Note: the PDK is modified. The flow below ran on ASAP7 with modified .lib files, in which the cells' delays, pin capacitances and power were randomly rescaled. The results are therefore not those of the original ASAP7. The other PDK files (.lef, .gds, wire RC) are unchanged.

$ cat config.mk
export PLATFORM = asap7
export DESIGN_NAME = decoder_scan_sequencer
export DESIGN_NICKNAME = d
export VERILOG_FILES = /design/src/rtl/decoder_scan_sequencer.sv
export SDC_FILE = /design/constraint.sdc
export NUM_CORES = 1
export LEC_CHECK = 0
export BC_NLDM_LIB_FILES = /design/modified/asap7sc7p5t_AO_RVT_FF_nldm_211120.lib /design/modified/asap7sc7p5t_INVBUF_RVT_FF_nldm_220122.lib /design/modified/asap7sc7p5t_OA_RVT_FF_nldm_211120.lib /design/modified/asap7sc7p5t_SIMPLE_RVT_FF_nldm_211120.lib /design/modified/asap7sc7p5t_SEQ_RVT_FF_nldm_220123.lib
export BUFFER_PORTS_ARGS = -buffer_cell BUFx2_ASAP7_75t_R
export CAP_MARGIN = 20
export CELL_PAD_IN_SITES_DETAIL_PLACEMENT = 0
export CELL_PAD_IN_SITES_GLOBAL_PLACEMENT = 1
export CORE_MARGIN = 2
export CORE_UTILIZATION = 49
export CORNER = BC
export CTS_CLUSTER_DIAMETER = 40
export DETAILED_ROUTE_END_ITERATION = 8
export GPL_ROUTABILITY_DRIVEN = 1
export PLACE_DENSITY = 0.91
export SLEW_MARGIN = 20
export SYNTH_ARGS = -nofsm -noshare
export SYNTH_HDL_FRONTEND = slang
export SYNTH_SLANG_ARGS = --single-unit
$ cat constraint.sdc
# times in ps, capacitances in fF
create_clock -name clk -period 240 [get_ports clk]
set_input_delay 72 -clock clk [delete_from_list [all_inputs] [get_ports clk]]
set_output_delay 72 -clock clk [all_outputs]
set_load 0.5 [all_outputs]
$ cat src/rtl/decoder_scan_sequencer.sv
// Scan driver for a 3-to-8 active-low decoder: steps sel through NUM_LINES lines with a
// programmable dwell and optional blanking gap. Define SCAN_SEQ_REVERSE_EN to add a dir input.
module decoder_scan_sequencer #(
    parameter int DWELL_W   = 16,
    parameter int NUM_LINES = 8
) (
    input  logic               clk,
    input  logic               rst_n,
    input  logic               start,
    input  logic               stop,
    input  logic               one_shot,
    input  logic [DWELL_W-1:0] dwell,
    input  logic [DWELL_W-1:0] blank,
`ifdef SCAN_SEQ_REVERSE_EN
    input  logic               dir,
`endif
    output logic [2:0]         sel,
    output logic [2:0]         en,
    output logic               busy,
    output logic               line_done,
    output logic               frame_done
);

    localparam logic [2:0]         LAST_LINE = 3'(NUM_LINES - 1);
    localparam logic [2:0]         EN_ON     = 3'b001;
    localparam logic [2:0]         EN_OFF    = 3'b110;
    localparam logic [DWELL_W-1:0] ONE       = {{(DWELL_W-1){1'b0}}, 1'b1};

    typedef enum logic [1:0] {IDLE, ACTIVE, BLANK} state_e;

    state_e             state_q, state_d;
    logic [2:0]         sel_q, sel_d;
    logic [2:0]         en_q, en_d;
    logic               busy_q, busy_d;
    logic               line_done_q, line_done_d;
    logic               frame_done_q, frame_done_d;
    logic [DWELL_W-1:0] cnt_q, cnt_d;
    logic [DWELL_W-1:0] dwell_q, dwell_d;
    logic [DWELL_W-1:0] blank_q, blank_d;
    logic               one_shot_q, one_shot_d;
    logic               down_q, down_d;

    logic               dir_start;
    logic [DWELL_W-1:0] dwell_eff;
    logic [2:0]         nxt_line;
    logic               go_idle;

`ifdef SCAN_SEQ_REVERSE_EN
    assign dir_start = dir;
`else
    assign dir_start = 1'b0;
`endif

    assign dwell_eff = (dwell == '0) ? ONE : dwell;

    function automatic logic is_end_line(input logic [2:0] line, input logic down);
        return down ? (line == 3'd0) : (line == LAST_LINE);
    endfunction

    function automatic logic [2:0] next_line(input logic [2:0] line, input logic down);
        if (down) return (line == 3'd0) ? LAST_LINE : line - 3'd1;
        return (line == LAST_LINE) ? 3'd0 : line + 3'd1;
    endfunction

    // cnt_q holds the cycles remaining in the current line or gap, minus one, so the
    // line_done pulse can be registered one edge ahead of the final enabled cycle.
    always_comb begin
        state_d      = state_q;
        sel_d        = sel_q;
        en_d         = en_q;
        busy_d       = busy_q;
        cnt_d        = cnt_q;
        line_done_d  = 1'b0;
        frame_done_d = 1'b0;
        dwell_d      = dwell_q;
        blank_d      = blank_q;
        one_shot_d   = one_shot_q;
        down_d       = down_q;
        go_idle      = 1'b0;
        nxt_line     = next_line(sel_q, down_q);

        unique case (state_q)
            IDLE: begin
                if (start && !stop) begin
                    dwell_d      = dwell_eff;
                    blank_d      = blank;
                    one_shot_d   = one_shot;
                    down_d       = dir_start;
                    state_d      = ACTIVE;
                    sel_d        = dir_start ? LAST_LINE : 3'd0;
                    en_d         = EN_ON;
                    busy_d       = 1'b1;
                    cnt_d        = dwell_eff - ONE;
                    line_done_d  = (dwell_eff == ONE);
                    frame_done_d = line_done_d && is_end_line(sel_d, dir_start);
                end
            end
            ACTIVE: begin
                if (stop) begin
                    go_idle = 1'b1;
                end else if (cnt_q != '0) begin
                    cnt_d        = cnt_q - ONE;
                    line_done_d  = (cnt_q == ONE);
                    frame_done_d = line_done_d && is_end_line(sel_q, down_q);
                end else if (is_end_line(sel_q, down_q) && one_shot_q) begin
                    go_idle = 1'b1;
                end else if (blank_q == '0) begin
                    sel_d        = nxt_line;
                    cnt_d        = dwell_q - ONE;
                    line_done_d  = (dwell_q == ONE);
                    frame_done_d = line_done_d && is_end_line(nxt_line, down_q);
                end else begin
                    state_d = BLANK;
                    en_d    = EN_OFF;
                    cnt_d   = blank_q - ONE;
                end
            end
            BLANK: begin
                if (stop) begin
                    go_idle = 1'b1;
                end else if (cnt_q != '0) begin
                    cnt_d = cnt_q - ONE;
                end else begin
                    state_d      = ACTIVE;
                    sel_d        = nxt_line;
                    en_d         = EN_ON;
                    cnt_d        = dwell_q - ONE;
                    line_done_d  = (dwell_q == ONE);
                    frame_done_d = line_done_d && is_end_line(nxt_line, down_q);
                end
            end
            default: go_idle = 1'b1;
        endcase

        if (go_idle) begin
            state_d      = IDLE;
            sel_d        = 3'd0;
            en_d         = EN_OFF;
            busy_d       = 1'b0;
            cnt_d        = '0;
            line_done_d  = 1'b0;
            frame_done_d = 1'b0;
        end
    end

    always_ff @(posedge clk or negedge rst_n) begin
        if (!rst_n) begin
            state_q      <= IDLE;
            sel_q        <= 3'd0;
            en_q         <= EN_OFF;
            busy_q       <= 1'b0;
            line_done_q  <= 1'b0;
            frame_done_q <= 1'b0;
            cnt_q        <= '0;
            dwell_q      <= '0;
            blank_q      <= '0;
            one_shot_q   <= 1'b0;
            down_q       <= 1'b0;
        end else begin
            state_q      <= state_d;
            sel_q        <= sel_d;
            en_q         <= en_d;
            busy_q       <= busy_d;
            line_done_q  <= line_done_d;
            frame_done_q <= frame_done_d;
            cnt_q        <= cnt_d;
            dwell_q      <= dwell_d;
            blank_q      <= blank_d;
            one_shot_q   <= one_shot_d;
            down_q       <= down_d;
        end
    end

    assign sel        = sel_q;
    assign en         = en_q;
    assign busy       = busy_q;
    assign line_done  = line_done_q;
    assign frame_done = frame_done_q;

endmodule

$ cat asap7_excerpts/config.mk
# From asap7/config.mk (excerpt)
# The design's config.mk overrides what is set with ?=.
export DONT_USE_CELLS          = *x1p*_ASAP7* *xp*_ASAP7*
export DONT_USE_CELLS          += SDF* ICG*
export MIN_ROUTING_LAYER       ?= M2
export MIN_CLK_ROUTING_LAYER   ?= M4
export MAX_ROUTING_LAYER       ?= M7
$ cat asap7_excerpts/tech.lef
# From asap7/lef/asap7_tech_1x_201209.lef (excerpt)
LAYER M2
  TYPE ROUTING ;
  DIRECTION HORIZONTAL ;
  WIDTH 0.018 ;
  PITCH 0.045 0.036 ;
END M2
LAYER M3
  TYPE ROUTING ;
  DIRECTION VERTICAL ;
  PITCH 0.036 ;
  WIDTH 0.018 ;
END M3
LAYER M4
  TYPE ROUTING ;
  DIRECTION HORIZONTAL ;
  PITCH 0.048 ;
  WIDTH 0.024 ;
END M4
LAYER M5
  TYPE ROUTING ;
  DIRECTION VERTICAL ;
  PITCH 0.048 ;
  WIDTH 0.024 ;
END M5
LAYER M6
  TYPE ROUTING ;
  DIRECTION HORIZONTAL ;
  PITCH 0.064 ;
  WIDTH 0.032 ;
END M6
LAYER M7
  TYPE ROUTING ;
  DIRECTION VERTICAL ;
  PITCH 0.064 ;
  WIDTH 0.032 ;
  TYPE ROUTING ;
  DIRECTION VERTICAL ;
END M7
# From asap7/lef/asap7sc7p5t_28_R_1x_220121a.lef (excerpt)
SITE asap7sc7p5t
  CLASS CORE ;
  SIZE 0.054 BY 0.270 ;
END asap7sc7p5t
$ cat asap7_excerpts/setRC.tcl
# From asap7/setRC.tcl (excerpt)
# kohm/um and fF/um, for estimates until the routed wires are extracted.
set_layer_rc -layer M2 -resistance 4.62311E-02 -capacitance 1.84542E-01
set_layer_rc -layer M3 -resistance 3.63251E-02 -capacitance 1.53955E-01
set_layer_rc -layer M4 -resistance 2.03083E-02 -capacitance 1.89434E-01
set_layer_rc -layer M5 -resistance 1.93005E-02 -capacitance 1.71593E-01
set_layer_rc -layer M6 -resistance 1.18619E-02 -capacitance 1.76146E-01
set_layer_rc -layer M7 -resistance 1.25311E-02 -capacitance 1.47030E-01
set_wire_rc -signal -resistance 3.23151E-02 -capacitance 1.73323E-01
set_wire_rc -clock -resistance 5.13971E-02 -capacitance 1.44549E-01
$ cat asap7_excerpts/modified/cells.lib
/* Modified .lib (not the original ASAP7 values) */
/* Excerpt of the modified library that the flow read. Cells: for some kinds of gate, the type with
   the most instances after synthesis of run 1. It also covers part of the worst setup path after
   synthesis of run 1. Some of that path's arcs have their delay table, with only the index points
   near the path's slews and loads. Of an arc's conditions, only those that set its delay on the
   path are kept. Further tables are examples, with their first few index points only. All files
   have the units and conditions of the first. Everything else is left out. */
/* /design/modified/asap7sc7p5t_AO_RVT_FF_nldm_211120.lib (modified) */
library (asap7sc7p5t_AO_RVT_FF_nldm_211120) {
  delay_model : table_lookup;
  capacitive_load_unit (1,ff);
  leakage_power_unit : "1pW";
  time_unit : "1ps";
  voltage_unit : "1V";
  input_threshold_pct_fall : 50;
  input_threshold_pct_rise : 50;
  nom_voltage : 0.77;
  output_threshold_pct_fall : 50;
  output_threshold_pct_rise : 50;
  slew_lower_threshold_pct_fall : 10;
  slew_lower_threshold_pct_rise : 10;
  slew_upper_threshold_pct_fall : 90;
  slew_upper_threshold_pct_rise : 90;
  lu_table_template (delay_template_7x7_x1) {
    variable_1 : input_net_transition;
    variable_2 : total_output_net_capacitance;
  }
  power_lut_template (power_template_7x7_x1) {
    variable_1 : input_transition_time;
    variable_2 : total_output_net_capacitance;
  }
  cell (AO21x1_ASAP7_75t_R) {
    area : 0.08748;
    leakage_power () {
      value : 38.5471;
    }
    pin (Y) {
      direction : output;
      function : "(A1 * A2) + (B)";
      max_capacitance : 46.08;
      internal_power () {
        related_pin : "B";
        when : "(!A1 * !A2)";
        rise_power (power_template_7x7_x1) {
          index_1 ("5, 10, 20");
          index_2 ("0.72, 1.44");
          values ( \
            "0.14823, 0.155203", \
            "0.141113, 0.146851", \
            "0.136945, 0.142147" \
          );
        }
      }
    }
    pin (A1) {
      direction : input;
      capacitance : 0.527007;
    }
    pin (A2) {
      direction : input;
      capacitance : 0.539047;
    }
    pin (B) {
      direction : input;
      capacitance : 0.539294;
    }
  }
  cell (AO222x2_ASAP7_75t_R) {
    area : 0.17496;
    pin (Y) {
      direction : output;
      function : "(A1 * A2) + (B1 * B2) + (C1 * C2)";
      max_capacitance : 92.16;
      timing () {
        related_pin : "C1";
        timing_sense : positive_unate;
        timing_type : combinational;
        when : "(A1 * !A2 * B1 * !B2 * C2)";
        cell_fall (delay_template_7x7_x1) {
          index_1 ("5, 10");
          index_2 ("1.44, 2.88");
          values ( \
            "29.0616, 32.2635", \
            "30.2066, 33.3955" \
          );
        }
      }
    }
    pin (A1) {
      direction : input;
      capacitance : 0.520208;
    }
    pin (A2) {
      direction : input;
      capacitance : 0.491194;
    }
    pin (B1) {
      direction : input;
      capacitance : 0.516947;
    }
    pin (B2) {
      direction : input;
      capacitance : 0.477497;
    }
    pin (C1) {
      direction : input;
      capacitance : 0.554509;
    }
    pin (C2) {
      direction : input;
      capacitance : 0.51795;
    }
  }
}
/* /design/modified/asap7sc7p5t_INVBUF_RVT_FF_nldm_220122.lib (modified) */
library (asap7sc7p5t_INVBUF_RVT_FF_nldm_211120) {
  lu_table_template (delay_template_7x7_x1) {
    variable_1 : input_net_transition;
    variable_2 : total_output_net_capacitance;
  }
  cell (BUFx2_ASAP7_75t_R) {
    area : 0.0729;
    leakage_power () {
      value : 46.0987;
    }
    pin (Y) {
      direction : output;
      function : "A";
      max_capacitance : 92.16;
    }
    pin (A) {
      direction : input;
      capacitance : 0.496256;
    }
  }
  cell (BUFx6f_ASAP7_75t_R) {
    area : 0.1458;
    pin (Y) {
      direction : output;
      function : "A";
      max_capacitance : 184.32;
      timing () {
        related_pin : "A";
        timing_sense : positive_unate;
        timing_type : combinational;
        cell_fall (delay_template_7x7_x1) {
          index_1 ("5, 10, 20");
          index_2 ("2.88, 5.76, 11.52, 23.04");
          values ( \
            "8.97982, 10.2356, 12.3459, 16.0896", \
            "10.2911, 11.5378, 13.6637, 17.3998", \
            "12.6593, 13.9252, 16.0122, 19.7462" \
          );
        }
      }
    }
    pin (A) {
      direction : input;
      capacitance : 1.14652;
    }
  }
  cell (INVx1_ASAP7_75t_R) {
    area : 0.04374;
    leakage_power () {
      value : 17.6127;
    }
    pin (Y) {
      direction : output;
      function : "!A";
      max_capacitance : 46.08;
      timing () {
        related_pin : "A";
        timing_sense : negative_unate;
        timing_type : combinational;
        cell_rise (delay_template_7x7_x1) {
          index_1 ("5, 10");
          index_2 ("0.72, 1.44");
          values ( \
            "4.32437, 5.96865", \
            "5.55498, 7.36882" \
          );
        }
      }
    }
    pin (A) {
      direction : input;
      capacitance : 0.711065;
    }
  }
}
/* /design/modified/asap7sc7p5t_OA_RVT_FF_nldm_211120.lib (modified) */
library (asap7sc7p5t_OA_RVT_FF_nldm_211120) {
  lu_table_template (delay_template_7x7_x1) {
    variable_1 : input_net_transition;
    variable_2 : total_output_net_capacitance;
  }
  cell (OA211x2_ASAP7_75t_R) {
    area : 0.11664;
    leakage_power () {
      value : 63.7246;
    }
    pin (Y) {
      direction : output;
      function : "(A1 * B * C) + (A2 * B * C)";
      max_capacitance : 92.16;
      timing () {
        related_pin : "A1";
        timing_sense : positive_unate;
        timing_type : combinational;
        cell_rise (delay_template_7x7_x1) {
          index_1 ("5, 10, 20");
          index_2 ("1.44, 2.88, 5.76");
          values ( \
            "11.2282, 12.9012, 15.6644", \
            "12.0516, 13.6691, 16.4456", \
            "13.637, 15.2938, 18.0598" \
          );
        }
      }
    }
    pin (A1) {
      direction : input;
      capacitance : 0.519519;
    }
    pin (A2) {
      direction : input;
      capacitance : 0.547602;
    }
    pin (B) {
      direction : input;
      capacitance : 0.419536;
    }
    pin (C) {
      direction : input;
      capacitance : 0.429371;
    }
  }
}
/* /design/modified/asap7sc7p5t_SIMPLE_RVT_FF_nldm_211120.lib (modified) */
library (asap7sc7p5t_SIMPLE_RVT_FF_nldm_250407) {
  lu_table_template (delay_template_7x7) {
    variable_1 : input_net_transition;
    variable_2 : total_output_net_capacitance;
  }
  power_lut_template (power_template_7x7) {
    variable_1 : input_transition_time;
    variable_2 : total_output_net_capacitance;
  }
  cell (AND3x1_ASAP7_75t_R) {
    area : 0.08748;
    cell_leakage_power : 36.1101;
    leakage_power () {
      value : 36.1101;
    }
    pin (Y) {
      direction : output;
      function : "(A * B * C)";
      max_capacitance : 46.08;
    }
    pin (A) {
      direction : input;
      capacitance : 0.594523;
    }
    pin (B) {
      direction : input;
      capacitance : 0.557327;
    }
    pin (C) {
      direction : input;
      capacitance : 0.587329;
    }
  }
  cell (AND3x2_ASAP7_75t_R) {
    area : 0.10206;
    pin (Y) {
      direction : output;
      function : "(A * B * C)";
      max_capacitance : 92.16;
      timing () {
        related_pin : "B";
        timing_sense : positive_unate;
        timing_type : combinational;
        cell_fall (delay_template_7x7) {
          index_1 ("5, 10");
          index_2 ("1.44, 2.88");
          values ( \
            "8.65433, 10.1145", \
            "9.83091, 11.2921" \
          );
        }
      }
    }
    pin (A) {
      direction : input;
      capacitance : 0.595255;
    }
    pin (B) {
      direction : input;
      capacitance : 0.557225;
    }
    pin (C) {
      direction : input;
      capacitance : 0.587421;
    }
  }
  cell (MAJx2_ASAP7_75t_R) {
    area : 0.13122;
    cell_leakage_power : 70.163;
    leakage_power () {
      value : 70.163;
    }
    pin (Y) {
      direction : output;
      function : "(A * B) + (A * C) + (B * C)";
      max_capacitance : 92.16;
      timing () {
        related_pin : "A";
        timing_sense : positive_unate;
        timing_type : combinational;
        cell_rise (delay_template_7x7) {
          index_1 ("5, 10");
          index_2 ("1.44, 2.88");
          values ( \
            "13.7316, 15.856", \
            "14.925, 17.0462" \
          );
        }
      }
    }
    pin (A) {
      direction : input;
      capacitance : 0.600681;
    }
    pin (B) {
      direction : input;
      capacitance : 1.13814;
    }
    pin (C) {
      direction : input;
      capacitance : 0.980125;
    }
  }
  cell (NAND2x1_ASAP7_75t_R) {
    area : 0.08748;
    cell_leakage_power : 31.3998;
    leakage_power () {
      value : 31.3998;
    }
    pin (Y) {
      direction : output;
      function : "(!A) + (!B)";
      max_capacitance : 46.08;
      timing () {
        related_pin : "A";
        timing_sense : negative_unate;
        timing_type : combinational;
        cell_rise (delay_template_7x7) {
          index_1 ("5, 10");
          index_2 ("0.72, 1.44");
          values ( \
            "4.80806, 6.04946", \
            "5.82427, 7.07308" \
          );
        }
      }
    }
    pin (A) {
      direction : input;
      capacitance : 1.03582;
    }
    pin (B) {
      direction : input;
      capacitance : 1.03733;
    }
  }
  cell (NOR2x1_ASAP7_75t_R) {
    area : 0.08748;
    cell_leakage_power : 28.8999;
    leakage_power () {
      value : 28.8999;
    }
    pin (Y) {
      direction : output;
      function : "(!A * !B)";
      max_capacitance : 46.08;
      timing () {
        related_pin : "A";
        timing_sense : negative_unate;
        timing_type : combinational;
        cell_rise (delay_template_7x7) {
          index_1 ("5, 10");
          index_2 ("0.72, 1.44");
          values ( \
            "3.77544, 4.82658", \
            "4.45359, 5.53828" \
          );
        }
      }
    }
    pin (A) {
      direction : input;
      capacitance : 0.936918;
    }
    pin (B) {
      direction : input;
      capacitance : 0.949603;
    }
  }
  cell (OR4x1_ASAP7_75t_R) {
    area : 0.10206;
    cell_leakage_power : 36.1938;
    leakage_power () {
      value : 36.1938;
    }
    pin (Y) {
      direction : output;
      function : "(A) + (B) + (C) + (D)";
      max_capacitance : 46.08;
      timing () {
        related_pin : "D";
        timing_sense : positive_unate;
        timing_type : combinational;
        cell_fall (delay_template_7x7) {
          index_1 ("10, 20");
          index_2 ("1.44, 2.88");
          values ( \
            "24.7758, 28.7725", \
            "26.0628, 30.0593" \
          );
        }
      }
    }
    pin (A) {
      direction : input;
      capacitance : 0.512405;
    }
    pin (B) {
      direction : input;
      capacitance : 0.478643;
    }
    pin (C) {
      direction : input;
      capacitance : 0.477621;
    }
    pin (D) {
      direction : input;
      capacitance : 0.491746;
    }
  }
  cell (TIEHIx1_ASAP7_75t_R) {
    area : 0.04374;
    cell_leakage_power : 0.605392;
    leakage_power () {
      value : 0.605392;
    }
    pin (H) {
      direction : output;
      function : "1";
    }
  }
  cell (XNOR2x2_ASAP7_75t_R) {
    area : 0.16038;
    cell_leakage_power : 81.8135;
    leakage_power () {
      value : 81.8135;
    }
    pin (Y) {
      direction : output;
      function : "(A * B) + (!A * !B)";
      max_capacitance : 92.16;
      internal_power () {
        related_pin : "B";
        rise_power (power_template_7x7) {
          index_1 ("5, 10, 20");
          index_2 ("1.44, 2.88, 5.76");
          values ( \
            "1.47345, 1.4967, 1.51644", \
            "1.45937, 1.48123, 1.50218", \
            "1.45084, 1.47314, 1.49428" \
          );
        }
      }
    }
    pin (A) {
      direction : input;
      capacitance : 0.876614;
    }
    pin (B) {
      direction : input;
      capacitance : 0.821615;
    }
  }
  cell (XOR2x1_ASAP7_75t_R) {
    area : 0.17496;
    pin (Y) {
      direction : output;
      function : "(A * !B) + (!A * B)";
      max_capacitance : 46.08;
      timing () {
        related_pin : "B";
        timing_sense : positive_unate;
        timing_type : combinational;
        when : "!A";
        cell_fall (delay_template_7x7) {
          index_1 ("5, 10");
          index_2 ("0.72, 1.44, 2.88");
          values ( \
            "10.4056, 11.3559, 12.9183", \
            "11.3535, 12.2943, 13.858" \
          );
        }
      }
    }
    pin (A) {
      direction : input;
      capacitance : 1.37736;
    }
    pin (B) {
      direction : input;
      capacitance : 1.37451;
    }
  }
}
/* /design/modified/asap7sc7p5t_SEQ_RVT_FF_nldm_220123.lib (modified) */
library (asap7sc7p5t_SEQ_RVT_FF_nldm_220123) {
  lu_table_template (delay_template_7x7) {
    variable_1 : input_net_transition;
    variable_2 : total_output_net_capacitance;
  }
  power_lut_template (passive_power_template_7x1) {
    variable_1 : input_transition_time;
  }
  cell (DFFASRHQNx1_ASAP7_75t_R) {
    area : 0.37908;
    leakage_power () {
      value : 87.7087;
    }
    pin (QN) {
      direction : output;
      function : "IQN";
      max_capacitance : 46.08;
      timing () {
        related_pin : "CLK";
        timing_sense : non_unate;
        timing_type : rising_edge;
        cell_rise (delay_template_7x7) {
          index_1 ("5, 10, 20");
          index_2 ("0.72, 1.44, 2.88");
          values ( \
            "24.7524, 27.1188, 31.0246", \
            "25.7675, 28.1407, 32.0484", \
            "27.5818, 29.9552, 33.8625" \
          );
        }
      }
    }
    pin (CLK) {
      direction : input;
      capacitance : 0.422648;
      internal_power () {
        when : "(!D * !RESETN * !SETN * !QN)";
        rise_power (passive_power_template_7x1) {
          index_1 ("5, 10");
          values ( \
            "0.672345, 0.662617" \
          );
        }
      }
    }
    pin (D) {
      direction : input;
      capacitance : 0.52368;
    }
    pin (RESETN) {
      direction : input;
      capacitance : 0.674444;
    }
    pin (SETN) {
      direction : input;
      capacitance : 0.978146;
    }
    ff (IQN,IQNN) {
      clear : "!SETN";
      clocked_on : "CLK";
      next_state : "!D";
      preset : "!RESETN";
    }
  }
}
# results with the modified .lib
* Cells and area after synthesis of run 1, for the excerpt's cell types
** Cells by type
- DFFASRHQNx1 :: count 58, area 21.987 sq um
- AO21x1 :: count 48, area 4.199 sq um
- NOR2x1 :: count 43, area 3.762 sq um
- XNOR2x2 :: count 35, area 5.613 sq um
- INVx1 :: count 34, area 1.487 sq um
- AND3x1 :: count 33, area 2.887 sq um
- BUFx2 :: count 23, area 1.677 sq um
- NAND2x1 :: count 16, area 1.400 sq um
- OA211x2 :: count 13, area 1.516 sq um
- OR4x1 :: count 7, area 0.714 sq um
- AO222x2 :: count 5, area 0.875 sq um
- BUFx6f :: count 2, area 0.292 sq um
- XOR2x1 :: count 1, area 0.175 sq um
- MAJx2 :: count 1, area 0.131 sq um
- AND3x2 :: count 1, area 0.102 sq um
- TIEHIx1 :: count 1, area 0.044 sq um
- other types (30) :: count 157, area 18.619 sq um
- all cells :: count 478, area 65.479 sq um

* Cell delays on the worst setup path before layout of run 1
OpenSTA, ideal clock, no wires.
** Start of the path
- Path type :: input to register
- Input arrival :: 72.0 ps
** Arc by arc
- BUFx6f :: timing arc A->Y, edge in and out fall->fall, input slew 0.0 ps, fanout 6, load capacitance 4.69 fF, arc delay 8.5 ps
- OR4x1 :: timing arc A->Y, edge in and out fall->fall, input slew 5.6 ps, fanout 3, load capacitance 1.48 fF, arc delay 21.1 ps
- OR4x1 :: timing arc D->Y, edge in and out fall->fall, input slew 11.8 ps, fanout 2, load capacitance 1.69 fF, arc delay 25.7 ps
- BUFx6f :: timing arc A->Y, edge in and out fall->fall, input slew 12.7 ps, fanout 10, load capacitance 6.55 fF, arc delay 12.5 ps
- AND3x2 :: timing arc B->Y, edge in and out fall->fall, input slew 7.0 ps, fanout 2, load capacitance 1.92 fF, arc delay 9.6 ps
- XOR2x1 :: timing arc B->Y, edge in and out fall->fall, input slew 5.3 ps, fanout 1, load capacitance 0.53 fF, arc delay 10.2 ps
- AO22x2 :: timing arc A2->Y, edge in and out fall->fall, input slew 5.3 ps, fanout 1, load capacitance 0.55 fF, arc delay 17.7 ps
- AO222x2 :: timing arc C1->Y, edge in and out fall->fall, input slew 6.4 ps, fanout 1, load capacitance 0.52 fF, arc delay 27.3 ps
** End of the path
- Arrival time :: 204.6 ps
- Data required time :: 236.0 ps
- Path slack :: 31.4 ps

# results with the modified .lib
==> metrics, run 1 <==
Data arrival, critical path=223 ps; crit path cell chain=BUFx2 -> OR4x2 -> OR4x1 -> BUFx3 -> AND4x2 -> OR3x1 -> OR3x1 -> AO22x1; RSZ-0062 raised after global routing=no; Die Y=15.6 um; CTS Buf Count=9; DR iter-0 viols=172; most frequent cells in the layout=DFFASRHQNx1 (58), TIEHIx1 (58), AO21x1 (48); P_leak=0.0203 uW; post-route ant nets=0; Post-Syn Area=65.5 um2; Synthesis Warnings=1; largest net degree at the start of global routing=33; Sw Pwr=981 uW; max-cap violation count=0; post-layout min period=193 ps; Gate Count Post-Synth=478; routed vias=5070; fin util=56.2%; total power=3460 uW; WL per Instance=2.29 um; gr usage total=7.55%; Fin. Hold Viols=0; Comb pwr share=48.8%; final setup vio count=0; CP Launch Type=input pin; Core Region=130 um2; DIE AREA=242 um2; critical path fanouts, max=7; vias per cell=7.74; Avg Inst Size Synth=0.137 um2; Slew headroom=76.5%; DRT Wirelength=1500 um; root buf cell=BUFx4; critical path capture point type=flop; Worst Tran Pin Value=75.1 ps; number of diodes=0; post-synthesis sequential area ratio=33.6%; Final Non-Filler Cells=655; async set or reset register ratio after synthesis=100%; CTS resizes=0; die span in x=15.6 um; WL M4=181 um; Post-CTS Setup Bufs=0; Clock Path Buffers=2; DP Wirelength=1150 um; status=finished, final reports clean; layout cell share with drive strength beyond 1=32.7%; Reg power frac=40.8%; # rows=42; clk slew on worst S/H paths=11 ps; Worst-Skew Late Latency=34 ps; vias in the first global route=4425; CP Class=in2reg; Clk pwr share=10.5%; Post-Route Skew=1.88 ps; NumNets Final=604; DR DRC count=0; Clock Sinks=58; IO Port Bufs=45; worst hold path type=reg2reg; Setup TNS=0 ps; wire length on M3=737 um; GRT overflow=0; DR pass1 iterations=3; first-pass GRT wire length=2380 um; post-placement cell count=640; sw frac=28.3%; WL M2=542 um; Max H-tree Level=3; Placer Congestion=0.600; max-slew violation count=0; IO Count=46; Worst VDD drop=10.8 mV; FF+latch count, synth=58; Worst path slowest cell=OR4x2; hold-fix buffers at CTS=0; post-synthesis cell type count=46; prevailing post-synth register cell=DFFASRHQNx1; TritonCTS clock tree=built; Int Pwr=2480 uW; area growth from synthesis to layout=11.9%; Initial Util=50.2%; most frequent CP cell=OR3x1; CP required=270 ps; final worst-path cycle share=80.6%; slowest cell delay on critical path=32 ps; pwr dens=47300 nW/um2; Fmax=5.17 GHz
Yosys cell counts, drive strengths merged, types with 11 or more instances:
| master | count | area share, % |
|---|---|---|
| AO21 | 48 | 6.4 |
| BUF | 31 | 3.8 |
| AND3 | 34 | 4.6 |
| NOR2 | 43 | 5.7 |
| NAND2 | 17 | 2.4 |
| AND2 | 23 | 3.1 |
| OA211 | 13 | 2.3 |
| OA21 | 12 | 1.9 |
| OR4 | 12 | 2.0 |
| INV | 34 | 2.3 |
| AND4 | 27 | 4.2 |
| DFFASRHQN | 58 | 34 |
| XNOR2 | 37 | 9.1 |
| XOR2 | 11 | 2.7 |
sequential cells by signal, indices dropped and copies added (netlist names):
register	count
frame_done	1
cnt_q	16
line_done	1
state_q	2
en	1
busy	1
sel	3
one_shot_q	1
dwell_q	16
blank_q	16
kinds of logic after synthesis:
family,Yosys count,share of synthesized area [%]
fa+ha+maj,1,0.200
simple gates,184,27.2
buf+inv,65,6.10
other cells,1,0.0668
flops,58,33.6
xor+xnor,48,11.8
compound gates,121,21.0
power groups by stage:
stage	logic [uW]	registers (uW)	clock network, uW
floorplan	1650	1340	0
global placement	1670	1420	0
detailed placement	1670	1420	0
CTS	1680	1410	365
global route	1750	1430	379
finish	1690	1410	363
worst max-delay path: cells and delay by family:
| kind | cells | cell delay (ps) |
|---|---|---|
| AND/OR/NAND/NOR | 5 | 103 |
| buffers and inverters | 2 | 28 |
| AO/OA/AOI/OAI | 1 | 18 |
worst paths after layout:
check	cells after the start	to	start	slack (ps)
worst max-delay path	8	cnt_q[2]$_DFFE_PN0P_	dwell[6]	47
worst min-delay path	1	en[1]$_DFFE_PN1P_	en[1]$_DFFE_PN1P_	28
worst max register to register	6	cnt_q[6]$_DFFE_PN0P_	cnt_q[0]$_DFFE_PN0P_	52
worst min register to register	1	en[1]$_DFFE_PN1P_	en[1]$_DFFE_PN1P_	28
max in group asynchronous	2	dwell_q[11]$_DFFE_PN0P_	rst_n	149
min in group asynchronous	1	cnt_q[5]$_DFFE_PN0P_	rst_n	49
layer usage:
layer	track usage, %	share of wire, %
M7	0	0
M2	17.5	36
M3	14.9	49
M5	2.20	2.7
M6	0	0
M4	2.14	12
final cells by class:
type	count	area [um2]
well taps	84	2.45
flip-flops and latches	58	22.0
repair buffers	52	3.95
clock inverters	3	0.175
fillers	725	57.2
tie cells	58	2.54
inverters	34	1.49
clock buffers	12	1.24
multi-input cells	354	39.5
through the flow:
stage          setup slack, ps  hold WS [ps]  area [um2]
2_1_floorplan             31.4          26.9        68.0
3_3_place_gp              16.6          28.2        71.9
3_5_place_dp              14.8          28.4        71.9
4_1_cts                   49.7          28.6        73.3
5_1_grt                   46.0          29.8        73.3
6_report                  46.6          28.1        73.3
(Power assumes the default switching activity.)
==> run 2, diff against run 1 <==
--- a/config.mk
+++ b/config.mk
@@ -5,18 +5,19 @@
 export SDC_FILE = /design/constraint.sdc
 export NUM_CORES = 1
 export LEC_CHECK = 0
+export ABC_AREA = 1
 export BC_NLDM_LIB_FILES = /design/modified/asap7sc7p5t_AO_RVT_FF_nldm_211120.lib /design/modified/asap7sc7p5t_INVBUF_RVT_FF_nldm_220122.lib /design/modified/asap7sc7p5t_OA_RVT_FF_nldm_211120.lib /design/modified/asap7sc7p5t_SIMPLE_RVT_FF_nldm_211120.lib /design/modified/asap7sc7p5t_SEQ_RVT_FF_nldm_220123.lib
 export BUFFER_PORTS_ARGS = -buffer_cell BUFx2_ASAP7_75t_R
 export CAP_MARGIN = 20
 export CELL_PAD_IN_SITES_DETAIL_PLACEMENT = 0
 export CELL_PAD_IN_SITES_GLOBAL_PLACEMENT = 1
 export CORE_MARGIN = 2
-export CORE_UTILIZATION = 49
+export CORE_UTILIZATION = 48
 export CORNER = BC
 export CTS_CLUSTER_DIAMETER = 40
 export DETAILED_ROUTE_END_ITERATION = 8
 export GPL_ROUTABILITY_DRIVEN = 1
-export PLACE_DENSITY = 0.91
+export PLACE_DENSITY = 0.9
 export SLEW_MARGIN = 20
 export SYNTH_ARGS = -nofsm -noshare
 export SYNTH_HDL_FRONTEND = slang
==> constraint.sdc (replaced) <==
# times in ps, capacitances in fF
create_clock -name clk -period 184 [get_ports clk]
set_input_delay 55.2 -clock clk [delete_from_list [all_inputs] [get_ports clk]]
set_output_delay 55.2 -clock clk [all_outputs]
set_load 0.5 [all_outputs]
# results with the modified .lib
==> run 2 against run 1 <==
Global-route usage down 0.19 points. Synthesized cell count up 29%. Non-clock buffer count up 2. Routed wire length up 5.7%. Clock skew up 0.13 ps. Design area up 15%. First-iteration DRC count down 19%. Critical endpoint is now cnt_q[15]$_DFFE_PN0P_. Largest cell class unchanged.
==> metrics, run 2 <==
placed instance area=82.7 um2 (+15%); RSZ-0062 raised after global routing=no; WL per Instance=1.94 um (-15%); post-synth top area share=29.4% (-4.2 points); Post-Syn Area=74.9 um2 (+14%); filler cell count=840 (+16%); routed vias=5405 (+6.6%); Hold Path Depth=1 (unchanged); final setup vio count=0 (unchanged); Fin. Hold Viols=0 (unchanged); P_leak=0.0226 uW (+12%); prevailing post-synth register cell=DFFASRHQNx1; final worst-path cycle share=85.6%; hold-fix buffers at CTS=0 (unchanged); critical path fanouts, max=14 (+7); Initial Util=49.6% (-0.60 points); GRT overflow=0 (unchanged); DP Wirelength=1310 um (+14%); CTS resizes=0 (unchanged); Worst-Skew Late Latency=35 ps (about the same); gr usage total=7.36% (-0.19 points); async set or reset register ratio after synthesis=100% (unchanged); Gate Count Post-Synth=618 (+29%); top flop regs=blank_q (16), cnt_q (16), dwell_q (16); top cells by area, synth=DFFASRHQNx1 (29%), NOR2x1 (17%), OAI21x1 (10%), NAND2x1 (9.5%), XOR2x2 (5.8%); status=finished, final reports clean; FF+latch count, synth=58 (unchanged); Post-CTS Setup Bufs=0 (unchanged); vias in the first global route=5061 (+14%); Worst Tran Pin Value=73.8 ps (-1.29 ps); Avg Inst Size Synth=0.121 um2 (-12%); Clock Path Buffers=2 (unchanged); largest net degree at the start of global routing=29 (-12%); FF-to-FF End=cnt_q[15]$_DFFE_PN0P_; R2R Setup Slk=26 ps (-26 ps); worst hold path type=reg2reg; max-cap violation count=0 (unchanged); Placer Congestion=0.583 (-2.7%); die span in x=16.5 um (+6.0%); post-layout min period=158 ps; CP required=209 ps (-61 ps); CP Class=reg2reg; Max H-tree Level=3 (unchanged); post-synthesis sequential area ratio=29.4% (-4.2 points); r2r startpoint=state_q[0]$_DFFE_PN0P_; CTS Buf Count=9 (unchanged); DR iter-0 viols=139 (-19%); # rows=45 (+7.1%); post-synthesis cell type count=31 (-33%); IO Count=46 (unchanged); Core Region=151 um2 (+16%); DIE AREA=272 um2 (+12%); commonest non-fill, non-tap cell in the layout=NOR2x1; most common cell in the netlist=NOR2x1; hold_sp=en[1]$_DFFE_PN1P_; vias per cell=6.60 (-15%); Post-Route Skew=2.01 ps (+0.134 ps); pwr dens=60100 nW/um2 (+27%); Clock Sinks=58 (unchanged); Data arrival, critical path=182 ps (-41 ps); Fmax=6.35 GHz; DR pass1 iterations=3 (unchanged); Synthesis Warnings=1 (unchanged); area growth from synthesis to layout=12.4%; first-pass GRT wire length=2530 um (+6.4%); layout cell share with drive strength beyond 1=22.4% (-10 points); Die Y=16.5 um (+6.0%); Yosys top cell by area=DFFASRHQNx1; Hold EP=en[1]$_DFFE_PN1P_; number of diodes=0 (unchanged); Reg2Reg Depth=9 (+3); DR DRC count=0 (unchanged); NumNets Final=761 (+26%); Setup TNS=0 ps (unchanged); clk slew on worst S/H paths=11 ps (about the same); root buf cell=BUFx4; DRT Wirelength=1590 um (+5.7%); max-slew violation count=0 (unchanged); critical path capture point type=flop; TritonCTS clock tree=built; most frequent cells in the layout=NOR2x1 (148), NAND2x1 (81), INVx1 (76); post-route ant nets=0 (unchanged); Worst VDD drop=10.3 mV (-5.3%); design area=84.2 um2 (+15%); IO Port Bufs=45 (unchanged); Slew headroom=76.9% (+0.40 points); CP Launch Type=flop; Synth top cells by count=NOR2x1 (148), NAND2x1 (81), INVx1 (76)
[run 2: kinds of logic (layout without fill, tap and decap cells)]
| logic type | after synthesis | in the layout | synth area share, % |
|---|---|---|---|
| AO/OA/AOI/OAI | 132 | 132 | 19.1 |
| XOR/XNOR | 29 | 29 | 6.21 |
| buffers and inverters | 98 | 152 | 6.91 |
| flip-flops | 58 | 58 | 29.4 |
| other | 1 | 58 | 0.0584 |
| AND/OR/NAND/NOR | 300 | 300 | 38.4 |
[run 2: layout make-up]
cell class,instances,area (um2),share of cell area [%]
timing repair buffer,54,4.18,4.97
tap,90,2.62,3.12
sequential,58,22.0,26.1
multi-input combinational,461,47.6,56.6
inverter,82,3.70,4.40
tie,58,2.54,3.01
clock buffer,11,1.17,1.39
clock inverter,5,0.306,0.364
[run 2: worst max-delay path: stages (launching register included)]
cell         delay (ps)
DFFASRHQNx1          38
INVx3                11
NOR2x2                8
INVx1                16
NAND2x2              12
INVx2                26
NAND2x1               7
AOI21x1              10
NOR2x1                5
OAI21x1               4
[run 2: per-stage QoR]
stage | utilization, % | instances | power [uW] | setup WS, ps | hold WS [ps]
finish | 55.8 | 819 | 5060 | 26.5 | 24.2
global placement | 54.8 | 803 | 4570 | 21.7 | 24.0
global route | 55.8 | 819 | 5200 | 20.5 | 24.3
CTS | 55.8 | 819 | 5060 | 28.9 | 24.1
floorplan | - | 675 | 4350 | 39.8 | 22.8
detailed placement | 54.8 | 803 | 4590 | 18.5 | 23.9
[run 2: worst max path at each step]
stage / start / end / slack, ps / cells past startpoint
CTS: cnt_q[0]$_DFFE_PN0P_ / cnt_q[4]$_DFFE_PN0P_ / 29 / 10
global placement: dwell[6] / cnt_q[7]$_DFFE_PN0P_ / 22 / 11
detailed placement: dwell[6] / cnt_q[7]$_DFFE_PN0P_ / 18 / 11
global route: blank_q[0]$_DFFE_PN0P_ / cnt_q[4]$_DFFE_PN0P_ / 20 / 10
finish: state_q[0]$_DFFE_PN0P_ / cnt_q[15]$_DFFE_PN0P_ / 26 / 9
floorplan: dwell[7] / cnt_q[7]$_DFFE_PN0P_ / 40 / 10
[run 2: power by group]
part           internal (uW)  total (uW)  switching (uW)
combinational           1480        2770            1300
sequential              1530        1810             284
clock                    307         472             165
total                   3310        5060            1740
[run 2: per-layer routing]
| metal | wire length, um | global-route usage, % | vias up |
|---|---|---|---|
| M6 | 0 | 0 | 0 |
| M5 | 60 | 2.18 | 0 |
| M4 | 139 | 1.82 | 48 |
| M1 | - | - | 2101 |
| M2 | 579 | 16.1 | 2985 |
| M7 | 0 | 0 | - |
| M3 | 808 | 15.5 | 271 |
